==> config.mk <==
export PLATFORM = ihp-sg13g2
export DESIGN_NAME = interval_timer_ctl
export DESIGN_NICKNAME = d
export VERILOG_FILES = /design/src/rtl/interval_timer_ctl.sv
export SDC_FILE = /design/constraint.sdc
export NUM_CORES = 1
export LEC_CHECK = 0
export ABC_CLOCK_PERIOD_IN_PS = 1800
export BUFFER_PORTS_ARGS = -buffer_cell sg13g2_buf_2
export CAP_MARGIN = 0
export CORE_ASPECT_RATIO = 0.7
export CORE_MARGIN = 30
export CORE_UTILIZATION = 35
export CTS_CLUSTER_SIZE = 4
export DETAILED_ROUTE_END_ITERATION = 8
export PLACE_DENSITY = 0.66
export SLEW_MARGIN = 20
export SYNTH_ARGS = -nofsm -noshare
export SYNTH_HDL_FRONTEND = slang
export SYNTH_SLANG_ARGS = --single-unit
==> constraint.sdc <==
create_clock -name cp -period 1.8 [get_ports cp]
set_input_delay 0.09 -clock cp [delete_from_list [all_inputs] [get_ports cp]]
set_output_delay 0.09 -clock cp [all_outputs]
set_load 0.02 [all_outputs]
==> src/rtl/interval_timer_ctl.sv <==
// interval_timer_ctl: host-programmable interval timer sequencing a
// loadable up-counter through LOAD / RUN with one-shot and periodic modes,
// a one-cycle terminal-count pulse and a sticky interrupt with overrun flag.
//
// Optional build macro: TIMER_CTL_PRESCALER_EN
//   defined   -> control d[7:4] sets prescale P, one tick every P+1 cycles
//   undefined -> tick every cycle, control d[7:4] ignored
//
// state  | meaning
// -------+----------------------------------------------------------
// IDLE   | counter frozen, busy low, waiting for a start write
// LOAD   | q takes the reload value (one cycle)
// RUN    | q counts up on each tick; expiry at all-ones
module interval_timer_ctl #(
    parameter int WIDTH = 8
) (
    input  logic             cp,
    input  logic             nmr,
    input  logic             nwr,
    input  logic             a,
    input  logic [WIDTH-1:0] d,
    input  logic             nack,
    output logic [WIDTH-1:0] q,
    output logic             busy,
    output logic             tc,
    output logic             irq,
    output logic             ovf
);

    typedef enum logic [1:0] {
        S_IDLE = 2'd0,
        S_LOAD = 2'd1,
        S_RUN  = 2'd2
    } state_t;

    localparam logic [WIDTH-1:0] Q_MAX = '1;

    state_t           r_state;
    state_t           w_state_nxt;
    logic [WIDTH-1:0] r_q;
    logic [WIDTH-1:0] r_reload;
    logic             r_periodic;
    logic             r_tc;
    logic             r_irq;
    logic             r_ovf;

    logic w_wr_ctl;
    logic w_wr_rel;
    logic w_start;
    logic w_stop;
    logic w_tick;
    logic w_step;
    logic w_expire;
    logic w_load;

    assign w_wr_ctl = ~nwr & a;
    assign w_wr_rel = ~nwr & ~a;
    // stop has priority over start when both are set in one write
    assign w_stop   = w_wr_ctl & d[2];
    assign w_start  = w_wr_ctl & d[0] & ~d[2];

    // a count step only happens when no start/stop command preempts RUN
    assign w_step   = (r_state == S_RUN) && w_tick && !w_start && !w_stop;
    assign w_expire = w_step && (r_q == Q_MAX);
    assign w_load   = (r_state == S_LOAD) && !w_stop;

`ifdef TIMER_CTL_PRESCALER_EN
    logic [3:0] r_psc;
    logic [3:0] r_pcnt;

    assign w_tick = (r_pcnt == 4'd0);

    // prescale down-counter: reloaded with P in LOAD and on every tick
    always_ff @(posedge cp or negedge nmr) begin
        if (!nmr) begin
            r_psc  <= 4'd0;
            r_pcnt <= 4'd0;
        end else begin
            if (w_wr_ctl)
                r_psc <= d[7:4];
            if ((r_state == S_LOAD) || ((r_state == S_RUN) && w_tick))
                r_pcnt <= r_psc;
            else if (r_state == S_RUN)
                r_pcnt <= r_pcnt - 4'd1;
        end
    end
`else
    assign w_tick = 1'b1;
`endif

    // state register
    always_ff @(posedge cp or negedge nmr) begin
        if (!nmr)
            r_state <= S_IDLE;
        else
            r_state <= w_state_nxt;
    end

    // next-state decode; host commands override the sequencing
    always_comb begin
        w_state_nxt = r_state;
        if (w_stop)
            w_state_nxt = S_IDLE;
        else if (w_start)
            w_state_nxt = S_LOAD;
        else begin
            case (r_state)
                S_LOAD:  w_state_nxt = S_RUN;
                S_RUN:   if (w_expire && !r_periodic) w_state_nxt = S_IDLE;
                default: w_state_nxt = r_state;
            endcase
        end
    end

    // output decode
    always_comb begin
        busy = (r_state != S_IDLE);
    end

    // host-visible configuration registers
    always_ff @(posedge cp or negedge nmr) begin
        if (!nmr) begin
            r_reload   <= '0;
            r_periodic <= 1'b0;
        end else begin
            if (w_wr_rel)
                r_reload <= d;
            if (w_wr_ctl)
                r_periodic <= d[1];
        end
    end

    // counter: load, count, and wrap only via reload
    always_ff @(posedge cp or negedge nmr) begin
        if (!nmr)
            r_q <= '0;
        else if (w_load)
            r_q <= r_reload;
        else if (w_step) begin
            if (r_q != Q_MAX)
                r_q <= r_q + 1'b1;
            else if (r_periodic)
                r_q <= r_reload;
        end
    end

    // terminal-count pulse, interrupt and overrun flags
    always_ff @(posedge cp or negedge nmr) begin
        if (!nmr) begin
            r_tc  <= 1'b0;
            r_irq <= 1'b0;
            r_ovf <= 1'b0;
        end else begin
            r_tc <= w_expire;
            if (!nack) begin
                r_irq <= w_expire;
                r_ovf <= 1'b0;
            end else if (w_expire) begin
                r_irq <= 1'b1;
                r_ovf <= r_irq;
            end
        end
    end

    assign q   = r_q;
    assign tc  = r_tc;
    assign irq = r_irq;
    assign ovf = r_ovf;

endmodule

==> results of run 1 <==
## power breakdown
| part | total [W] | switching (W) | internal [W] |
|---|---|---|---|
| combinational | 0.000332 | 0.000180 | 0.000152 |
| sequential | 0.000894 | 0.0000819 | 0.000812 |
| clock | 0.000215 | 0.000109 | 0.000106 |
| total | 0.00144 | 0.000371 | 0.00107 |
## per-layer routing
metal / track usage [%] / vias to the layer above / part of all wire [%]
Metal1: - / 481 / -
Metal2: 6.71 / 431 / 50
Metal3: 5.58 / 14 / 49
Metal4: 0 / 0 / 0.86
Metal5: 0 / - / 0
## layout make-up
type,instances,area (um^2)
clock inverters,2,10.9
clock buffers,5,72.6
repair buffers,30,261
fillers,343,3140
flip-flops and latches,22,1080
multi-input cells,79,836
inverters,6,32.7
## sequential cells by signal (all words and copies together) (netlist names)
register and flops:
q 8, r_reload 8, r_state 2, irq 1, ovf 1, r_periodic 1
tc 1
## metrics by stage
step           utilization (%)  setup WS [ns]
2_1_floorplan                -          0.756
3_3_place_gp              40.7          0.754
3_5_place_dp              40.7          0.702
4_1_cts                   42.2          0.686
5_1_grt                   42.2          0.574
6_report                  42.2          0.679
## placed cells by master (no fill, tap or decap), drive strengths merged
master / synthesis / layout
a21oi: 9 / 9
dfrbpq: 22 / 22
nand4: 5 / 5
mux2: 7 / 7
a21o: 8 / 8
o21ai: 8 / 8
a221oi: 2 / 2
nor2: 11 / 11
and2: 4 / 4
inv: 6 / 8
buf: 3 / 35
nor2b: 2 / 2
or2: 3 / 3
nor3: 1 / 1
a22oi: 7 / 7
and4: 1 / 1
nand2: 8 / 8
nand2b: 2 / 2
nand3b: 1 / 1
## logic make-up (layout without fill, tap and decap cells)
group	Yosys count	after routing
buffers and inverters	9	43
AO/OA/AOI/OAI	34	34
multiplexers	7	7
flip-flops	22	22
AND/OR/NAND/NOR	38	38
## critical path, cell delays in order, from the launching register on
cell and delay (ns):
sg13g2_dfrbpq_1 0.24, sg13g2_nand4_1 0.20, sg13g2_nand3b_1 0.21, sg13g2_and2_2 0.15, sg13g2_a21o_1 0.12, sg13g2_a22oi_1 0.07
## how the worst max path moves through the flow
stage | start | end | slack [ns] | cells after the start
after floorplan | q[4] | q[1] | 0.76 | 5
after global placement | q[4] | q[1] | 0.75 | 5
after detailed placement | q[4] | q[1] | 0.70 | 5
after CTS | q[4] | q[1] | 0.69 | 5
after global routing | q[4] | q[1] | 0.57 | 5
final | q[4] | q[1] | 0.68 | 5
==> results_dict.tcl, run 1 <==
set metrics [dict create \
    syn-num-nets 123 \
    synth.avg_cell_area_um2 18.1 \
    drv_fanout 0 \
    headroom_to_the_max_slew_limit_pct 90.9 \
    synth_simple_gate_area_share_pct 17.2 \
    synth_sequential_area_ratio_pct 54.1 \
    grt_pass1_wl_mm 6.24 \
    yosysTopAreaCell "sg13g2_dfrbpq_1" \
    synth.top_cell.area_share_pct 54.1 \
    core.rowCount 16 \
    drcViolationCount 0 \
    finalClockSkew_ns 0.00456 \
    initial_utilization_pct 36.7 \
    layout-area-overhead-vs-synth_pct 15.0 \
    totalWireLength_mm 3.94 \
    placedInstanceArea_um2 2210 \
    fp.dieArea_um2 18500 \
    reg2regPathDepth 5 \
    min_path_type "primary input to flip-flop" \
    critical_path.reg2reg.startpoint "q[4]" \
    clkLatencyLatePin_ns 0.19 \
    place.gp.congestion 0.487 \
    stdcell_area_um2 2290 \
    worstHoldStart "d[7]" \
    grt_usage_pct 3.05 \
    dominant_combinational_cell_family_by_area_after_synthesis "compound AO/OA/AOI/OAI gates" \
    boundaryPins 25 \
    place.port_buffers 24 \
    detailedRoute.firstIterationViolations 33 \
    yosys.cell_types.count 24 \
    power_per_standard_cell_area_nw_per_um2 629 \
    grt_setup_unrepaired "no" \
    setup_viol_count_final 0 \
    timing.final.hold_violations 0 \
    synth_top_cells_by_area "sg13g2_dfrbpq_1 54%, sg13g2_mux2_1 6.4%, sg13g2_a21o_1 5.1%" \
    required_ns 1.87 \
    clock_tree.root_cell "sg13g2_buf_4" \
    fin_total_pwr_w 0.00144 \
    dp.final_hpwl_mm 3.18 \
    irDropWorstVdd_mv 3.10 \
    setup_slack_on_the_worst_flop_to_flop_path_ns 0.68 \
    worst_r2r_endpoint "q[1]" \
    dominantRegCellSynth "sg13g2_dfrbpq_1" \
    grt_max_degree 9 \
    synthesis.area_um2 1990 \
    timing_worst_setup_path_type "flip-flop to flip-flop" \
    final_max_slew_viol_count 0 \
    detailedRoute.firstPassIterationCount 4 \
    startpoint_type "flip-flop" \
    number_of_antenna_violations_at_the_first_check_in_global_routing 0 \
    synth.cells.most_frequent "22 x sg13g2_dfrbpq_1, 11 x sg13g2_nor2_1" \
    detailroute.via_count 926 \
    final_antenna_net_count 0 \
    cts_num_sinks 22 \
    synth_compound_gate_area_share_pct 18.4 \
    num-nets-final 157 \
    post-synth-top-count-cell "sg13g2_dfrbpq_1" \
    post_cts_hold_buffer_count 0 \
    synth_seq_cells 22 \
    power_leakage_nw 205 \
    postSynthCellCount 110 \
    setup_fix_bufs_post_cts 0 \
    fin_worst_hold_slack_ns 0.0565 \
    global_route.overflow_total 0 \
    cts_repair_resize_count 0 \
    end_kind "flip-flop" \
    dp.cells 137 \
    metal2_length_mm 1.96 \
    metal3WireLength_mm 1.94 \
    synth.area.mux_share_pct 6.38 \
    cts-buffers-inserted 5 \
    grt_pass1_vias 1011 \
    fin_setup_tns_ns 0 \
    final_period_minus_worst_setup_slack_ns 1.12 \
    yosys.area_share.xor_xnor_pct 0 \
    critPathArrivalTime_ns 1.19 \
    worst-slew-pin-transition_ns 0.229 \
    deepest_clock_path_buffer_count 2 \
    max_cap_violations 0 \
    antenna_cells 0 \
    path_clk_slew_ns 0.04 \
    die-height_um 123 \
    min_period_over_period_pct 62.3 \
    number_of_warnings_printed_during_yosys_synthesis 1 \
    layout-drive-gt1-share_pct 24.3 \
    hold_path_depth 3 \
    max_clock_freq_mhz 892 \
    die_w_um 150 \
    post_layout_nonfiller_instances 144 \
    metal4WireLength_um 34 \
    cts_tree "built" \
    route.detailed.wl_per_inst_um 27.3 \
    core-area_um2 5430 \
    worst-path-max-fanout 7 \
    whs_endpoint "r_reload[7]" \
    outcome "complete, no violations" \
    tap_cell_count 0 \
    route.detailed.vias_per_inst 6.43 \
    cts_htree_levels 2 \
]
(Power assumes the default switching activity.)
==> run 2: changes to the inputs <==
--- a/config.mk
+++ b/config.mk
@@ -5,7 +5,8 @@
 export SDC_FILE = /design/constraint.sdc
 export NUM_CORES = 1
 export LEC_CHECK = 0
-export ABC_CLOCK_PERIOD_IN_PS = 1800
+export ABC_AREA = 1
+export ABC_CLOCK_PERIOD_IN_PS = 1000
 export BUFFER_PORTS_ARGS = -buffer_cell sg13g2_buf_2
 export CAP_MARGIN = 0
 export CORE_ASPECT_RATIO = 0.7
@@ -13,7 +14,7 @@
 export CORE_UTILIZATION = 35
 export CTS_CLUSTER_SIZE = 4
 export DETAILED_ROUTE_END_ITERATION = 8
-export PLACE_DENSITY = 0.66
+export PLACE_DENSITY = 0.68
 export SLEW_MARGIN = 20
 export SYNTH_ARGS = -nofsm -noshare
 export SYNTH_HDL_FRONTEND = slang
==> constraint.sdc (replaced) <==
create_clock -name cp -period 1 [get_ports cp]
set_input_delay 0.05 -clock cp [delete_from_list [all_inputs] [get_ports cp]]
set_output_delay 0.05 -clock cp [all_outputs]
set_load 0.02 [all_outputs]
==> run 2 against run 1 <==
The run now ends with negative setup slack unresolved. Critical path depth up 4. Fmax decreased by 0.72%. Worst setup slack got worse by 0.81 ns. Clock-buffer cell count rose by 1. Worst hold slack lost 0.041 ns. Largest cell class unchanged. Highest routed layer unchanged.
==> results_dict.tcl, run 2 <==
set metrics [dict create \
    worst-slew-pin-transition_ns 0.250 \
    route.detailed.wl_per_inst_um 21.4 \
    dp.cells 184 \
    timing_worst_setup_path_type "flip-flop to flip-flop" \
    worst-path-max-fanout 4 \
    max_cap_violations 0 \
    synth_top_cells_by_area "sg13g2_dfrbpq_1 53%, sg13g2_nand2_1 16%, sg13g2_nand3_1 10%" \
    worst_r2r_endpoint "q[5]" \
    critPathArrivalTime_ns 1.21 \
    post-synth-top-count-cell "sg13g2_nand2_1" \
    detailroute.via_count 1080 \
    core-area_um2 5490 \
    boundaryPins 25 \
    layout_setup_ws_ns -0.129 \
    final_max_slew_viol_count 0 \
    power_leakage_nw 184 \
    global_route.overflow_total 0 \
    cts_tree "built" \
    fin_util_pct 48.9 \
    min_period_over_period_pct 113 \
    synth.top_cell.area_share_pct 52.9 \
    antenna_cells 0 \
    yosysTopAreaCell "sg13g2_dfrbpq_1" \
    grt_pass1_vias 1118 \
    setup_viol_count_final 10 \
    cts-buffers-inserted 5 \
    synthesis.area_um2 2040 \
    critical-path-slowest-cell "sg13g2_dfrbpq_2" \
    post_layout_nonfiller_instances 204 \
    route.detailed.vias_per_inst 5.29 \
    num-nets-final 216 \
    fin_setup_tns_ns -1.03 \
    layout.cells.most_common_list "37 x sg13g2_nand2_1, 35 x sg13g2_buf_1, 30 x sg13g2_buf_2, 23 x sg13g2_nand3_1, 18 x sg13g2_dfrbpq_1" \
    startpoint_type "flip-flop" \
    die_w_um 151 \
    number_of_warnings_printed_during_yosys_synthesis 1 \
    dominantRegCellSynth "sg13g2_dfrbpq_1" \
    detailedRoute.firstPassIterationCount 4 \
    clkLatencyLatePin_ns 0.20 \
    dp.final_hpwl_mm 3.47 \
    totalWireLength_mm 4.36 \
    final_period_minus_worst_setup_slack_ns 1.13 \
    detailedRoute.firstIterationViolations 33 \
    place.gp.congestion 0.528 \
    synth.cells.most_frequent "44 x sg13g2_nand2_1, 23 x sg13g2_nand3_1, 22 x sg13g2_dfrbpq_1" \
    yosys.cell_types.count 19 \
    synth_seq_cells 22 \
    path_common_cell "sg13g2_nand3_1" \
    required_ns 1.08 \
    clock_tree.root_cell "sg13g2_buf_4" \
    metal2_length_mm 2.18 \
    initial_utilization_pct 37.1 \
    setup_slack_on_the_worst_flop_to_flop_path_ns -0.13 \
    reg2regPathDepth 9 \
    cts_htree_levels 2 \
    max_clock_freq_mhz 886 \
    drcViolationCount 0 \
    die-height_um 124 \
    worstHoldStart "d[7]" \
    tap_cell_count 0 \
    metal4WireLength_um 54 \
    power_per_standard_cell_area_nw_per_um2 1030 \
    finalClockSkew_ns 0.00558 \
    grt_max_degree 9 \
    core.rowCount 16 \
    cts_num_sinks 22 \
    cpPeakStageDelay_ns 0.21 \
    min_path_type "primary input to flip-flop" \
    final_antenna_net_count 0 \
    metal3WireLength_mm 2.12 \
    fillCellCount 348 \
    grt_setup_unrepaired "yes" \
    fp.dieArea_um2 18700 \
    crit_chain "nand2_2, nor3_2, nand3_1, nor2b_2, nand3_1, nand2_2, buf_2, nand3_1, nand2_1" \
    layout-area-overhead-vs-synth_pct 31.8 \
    path_clk_slew_ns 0.05 \
    multiInputGateArea_um2 884 \
    irDropWorstVdd_mv 9.81 \
    synth_sequential_area_ratio_pct 52.9 \
    outcome "finished, violations left" \
    place.port_buffers 24 \
    synth.avg_cell_area_um2 15.4 \
    critical_path.reg2reg.startpoint "q[0]" \
    layout-drive-gt1-share_pct 27.9 \
    number_of_antenna_violations_at_the_first_check_in_global_routing 0 \
    area.sequential_um2 1090 \
    worst_setup_sp "q[0]" \
    end_kind "flip-flop" \
    headroom_to_the_max_slew_limit_pct 90.0 \
    endpoint "q[5]" \
    dp_worst_setup_slack_ns -0.108 \
    deepest_clock_path_buffer_count 2 \
    failed_checks "negative setup slack" \
    final_common_cell "sg13g2_nand2_1" \
    postSynthCellCount 132 \
    syn-num-nets 145 \
    grt_pass1_wl_mm 6.70 \
    timing.final.hold_violations 0 \
    drv_fanout 0 \
    grt_usage_pct 3.29 \
]
==> run 2: timing repair <==
action,CTS,global route
gates cloned,0,0
setup buffers,12,5
pin swaps,1,3
endpoints found under the setup margin,10,12
hold buffers,0,0
resized for setup,5,6
==> run 2: critical path: cells and delay by family (launching register included) <==
kind          cells  cell delay [ns]
simple gates      8             0.70
buf+inv           1             0.11
flops             1             0.21
==> run 2: cells by family after synthesis <==
| kind of cell | Yosys count | synth area share [%] |
|---|---|---|
| compound gates | 7 | 3.12 |
| buf+inv | 15 | 5.17 |
| flops | 22 | 52.9 |
| mux | 6 | 5.35 |
| simple gates | 82 | 33.4 |
==> run 2: per-stage QoR <==
step	hold slack (ns)	instance area, um^2	total power (W)
floorplan	0.147	2040	0.00195
global placement	0.216	2450	0.00227
detailed placement	0.220	2450	0.00229
CTS	0.0119	2650	0.00276
global route	0.0140	2680	0.00293
finish	0.0155	2680	0.00277
==> run 2: cell type report <==
type | count | share of cell area [%]
Clock inverter | 2 | 0.406
Sequential cell | 22 | 40.4
Timing Repair Buffer | 66 | 20.4
Clock buffer | 6 | 2.97
Inverter | 13 | 2.84
Multi-Input combinational cell | 95 | 32.9
==> run 2: routing by layer <==
layer   GRT usage [%]  part of all wire (%)
Metal2           7.24                    50
Metal3           6.02                    49
Metal4              0                   1.2
Metal5              0                     0
==> run 2: worst min path at each step <==
stage | slack (ns) | cells past startpoint | endpoint
finish | 0.02 | 3 | r_reload[7]
global route | 0.01 | 3 | r_reload[7]
CTS | 0.01 | 3 | r_reload[7]
detailed placement | 0.22 | 3 | r_reload[7]
global placement | 0.22 | 3 | r_reload[7]
floorplan | 0.15 | 0 | irq
==> run 2: power by group <==
part	internal (W)	switching, W
registers	0.00145	0.0000949
clock network	0.000202	0.000205
logic	0.000390	0.000429
total	0.00204	0.000729
==> run 3: changes to the inputs <==
--- a/config.mk
+++ b/config.mk
@@ -12,9 +12,11 @@
 export CORE_ASPECT_RATIO = 0.7
 export CORE_MARGIN = 30
 export CORE_UTILIZATION = 35
+export CTS_BUF_LIST = sg13g2_buf_4 sg13g2_buf_8 sg13g2_buf_16
 export CTS_CLUSTER_SIZE = 4
 export DETAILED_ROUTE_END_ITERATION = 8
-export PLACE_DENSITY = 0.68
+export HOLD_SLACK_MARGIN = 0.02
+export PLACE_DENSITY = 0.69
 export SLEW_MARGIN = 20
 export SYNTH_ARGS = -nofsm -noshare
 export SYNTH_HDL_FRONTEND = slang
==> run 3 against run 2 <==
The flow still finishes with violations (negative setup slack). Die area unchanged. Via count down 0.74%. Clock power down 4%. Utilization up 0.23 points. Flip-flop and latch count unchanged. Largest cell class unchanged. Worst setup slack better by 0.013 ns. Sequential share of layout area down 0.19 points. Largest power group unchanged.
==> results_dict.tcl, run 3 (synthesis results as in run 2) <==
set metrics [dict create \
    outcome "finished, violations left" \
    failed_checks "negative setup slack" \
    cpPeakStageDelay_ns 0.20 \
    final_antenna_net_count 0 \
    fin_util_pct 49.1 \
    share_comb_of_total_power_pct 29.5 \
    fp.dieArea_um2 18700 \
    topRoutingLayerUsed "Metal4" \
    cts_tree "built" \
    grt_pass1_vias 1146 \
    post_layout_nonfiller_instances 200 \
    core.rowCount 16 \
    dp.cells 181 \
    crit_chain "inv_2, nor3_2, nand3_1, nor2b_2, nand3_1, nand2_2, nand2_2, buf_4, nand2_1, nand2_1" \
    detailedRoute.firstIterationViolations 62 \
    intPower_w 0.00203 \
    fillCellCount 341 \
    setup_viol_count_final 11 \
    clock_tree.root_cell "sg13g2_buf_4" \
    critical_path.reg2reg.startpoint "q[3]" \
    tap_cell_count 0 \
    metal2_length_mm 2.18 \
    cts_num_sinks 22 \
    power_per_standard_cell_area_nw_per_um2 1020 \
    cts_htree_levels 2 \
    num-nets-final 212 \
    path_clk_slew_ns 0.05 \
    place.port_buffers 24 \
    antenna_cells 0 \
    end_kind "flip-flop" \
    clkPwrFrac_pct 14.1 \
    critPathArrivalTime_ns 1.20 \
    max_cap_violations 0 \
    layout-area-overhead-vs-synth_pct 32.4 \
    totalWireLength_mm 4.35 \
    timing.final.hold_violations 0 \
    place.gp.congestion 0.522 \
    max_clock_freq_mhz 896 \
    p_sw_w 0.000717 \
    stdcell_area_um2 2700 \
    core-area_um2 5490 \
    finalClockSkew_ns 0.00766 \
    route.detailed.vias_per_inst 5.36 \
    layout.cells.most_common_list "38 x sg13g2_nand2_1, 29 x sg13g2_buf_1, 28 x sg13g2_buf_2, 23 x sg13g2_nand3_1, 18 x sg13g2_dfrbpq_1" \
    deepest_clock_path_buffer_count 2 \
    grt_usage_pct 3.30 \
    drv_fanout 0 \
    grt_max_degree 9 \
    cts-buffers-inserted 5 \
    share_seq_of_total_power_pct 56.3 \
    final_period_minus_worst_setup_slack_ns 1.12 \
    irDropWorstVdd_mv 9.03 \
    layout_setup_ws_ns -0.116 \
    worstHoldStart "nack" \
    startpoint_type "flip-flop" \
    route.detailed.wl_per_inst_um 21.7 \
    power_leakage_nw 187 \
    final_max_slew_viol_count 0 \
    worst-path-max-fanout 4 \
    area.sequential_um2 1090 \
    clkLatencyLatePin_ns 0.19 \
    worst_setup_sp "q[3]" \
    critical-path-slowest-cell "sg13g2_dfrbpq_2" \
    fin_setup_tns_ns -0.938 \
    grt_setup_unrepaired "yes" \
    timing_worst_setup_path_type "flip-flop to flip-flop" \
    min_period_over_period_pct 112 \
    layout-drive-gt1-share_pct 28.0 \
    multiInputGateArea_um2 880 \
    metal3WireLength_mm 2.03 \
    worst-slew-pin-transition_ns 0.247 \
    required_ns 1.08 \
    headroom_to_the_max_slew_limit_pct 90.1 \
    metal4WireLength_um 134 \
    grt_pass1_wl_mm 6.79 \
    boundaryPins 25 \
    power.switching_fraction_pct 26.1 \
    detailedRoute.firstPassIterationCount 4 \
    die-height_um 124 \
    final_common_cell "sg13g2_nand2_1" \
    placedInstanceArea_um2 2460 \
    die_w_um 151 \
    number_of_antenna_violations_at_the_first_check_in_global_routing 0 \
    detailroute.via_count 1072 \
    min_path_type "primary input to flip-flop" \
    initial_utilization_pct 37.1 \
    dp_worst_setup_slack_ns -0.115 \
    global_route.overflow_total 0 \
    dp.final_hpwl_mm 3.36 \
    drcViolationCount 0 \
]
==> run 3: stage by stage <==
step	hold WS [ns]	total power [W]
after floorplan	0.147	0.00195
after global placement	0.215	0.00226
after detailed placement	0.223	0.00228
after CTS	0.0371	0.00272
after global routing	0.0307	0.00291
final	0.0441	0.00275
==> run 3: area by class of cell <==
cell class                      count  share of cell area [%]
Multi-Input combinational cell     95                    32.6
Inverter                           13                    2.83
Timing Repair Buffer               62                    21.0
Sequential cell                    22                    40.2
Clock buffer                        5                    2.69
Clock inverter                      3                   0.606
==> run 3: routing by layer <==
layer,vias up,track usage (%)
Metal5,-,0
Metal4,0,0
Metal3,16,5.67
Metal2,471,7.71
Metal1,585,-
==> run 3: power groups by stage <==
stage          logic [W]  registers [W]  clock network (W)
6_report        0.000812        0.00155           0.000389
5_1_grt         0.000913        0.00157           0.000432
3_3_place_gp    0.000705        0.00155                  0
2_1_floorplan   0.000317        0.00163                  0
4_1_cts         0.000766        0.00155           0.000402
3_5_place_dp    0.000716        0.00157                  0
==> run 3: path summary, 6_finish.rpt <==
path,slack (ns),endpoint,cells past startpoint
max,-0.12,q[4],10
min reg2reg,0.31,ovf,2
max reg2reg,-0.12,q[4],10
min in group asynchronous,0.10,q[7],1
max in group asynchronous,0.61,r_reload[1],2
min,0.04,ovf,3
==> run 3: what timing repair did <==
action | CTS | global route
hold buffers | 1 | 0
setup buffers | 7 | 6
pin swaps | 6 | 2
endpoints found under the setup margin | 10 | 12
resized for setup | 4 | 7
hold endpoints to repair | 1 | 0
==> run 3: worst max-delay path, delay by kind of cell (launching register included) <==
| kind | cells | cell delay [ns] |
|---|---|---|
| buffers and inverters | 2 | 0.14 |
| and+or+nand+nor | 8 | 0.65 |
| DFF | 1 | 0.20 |
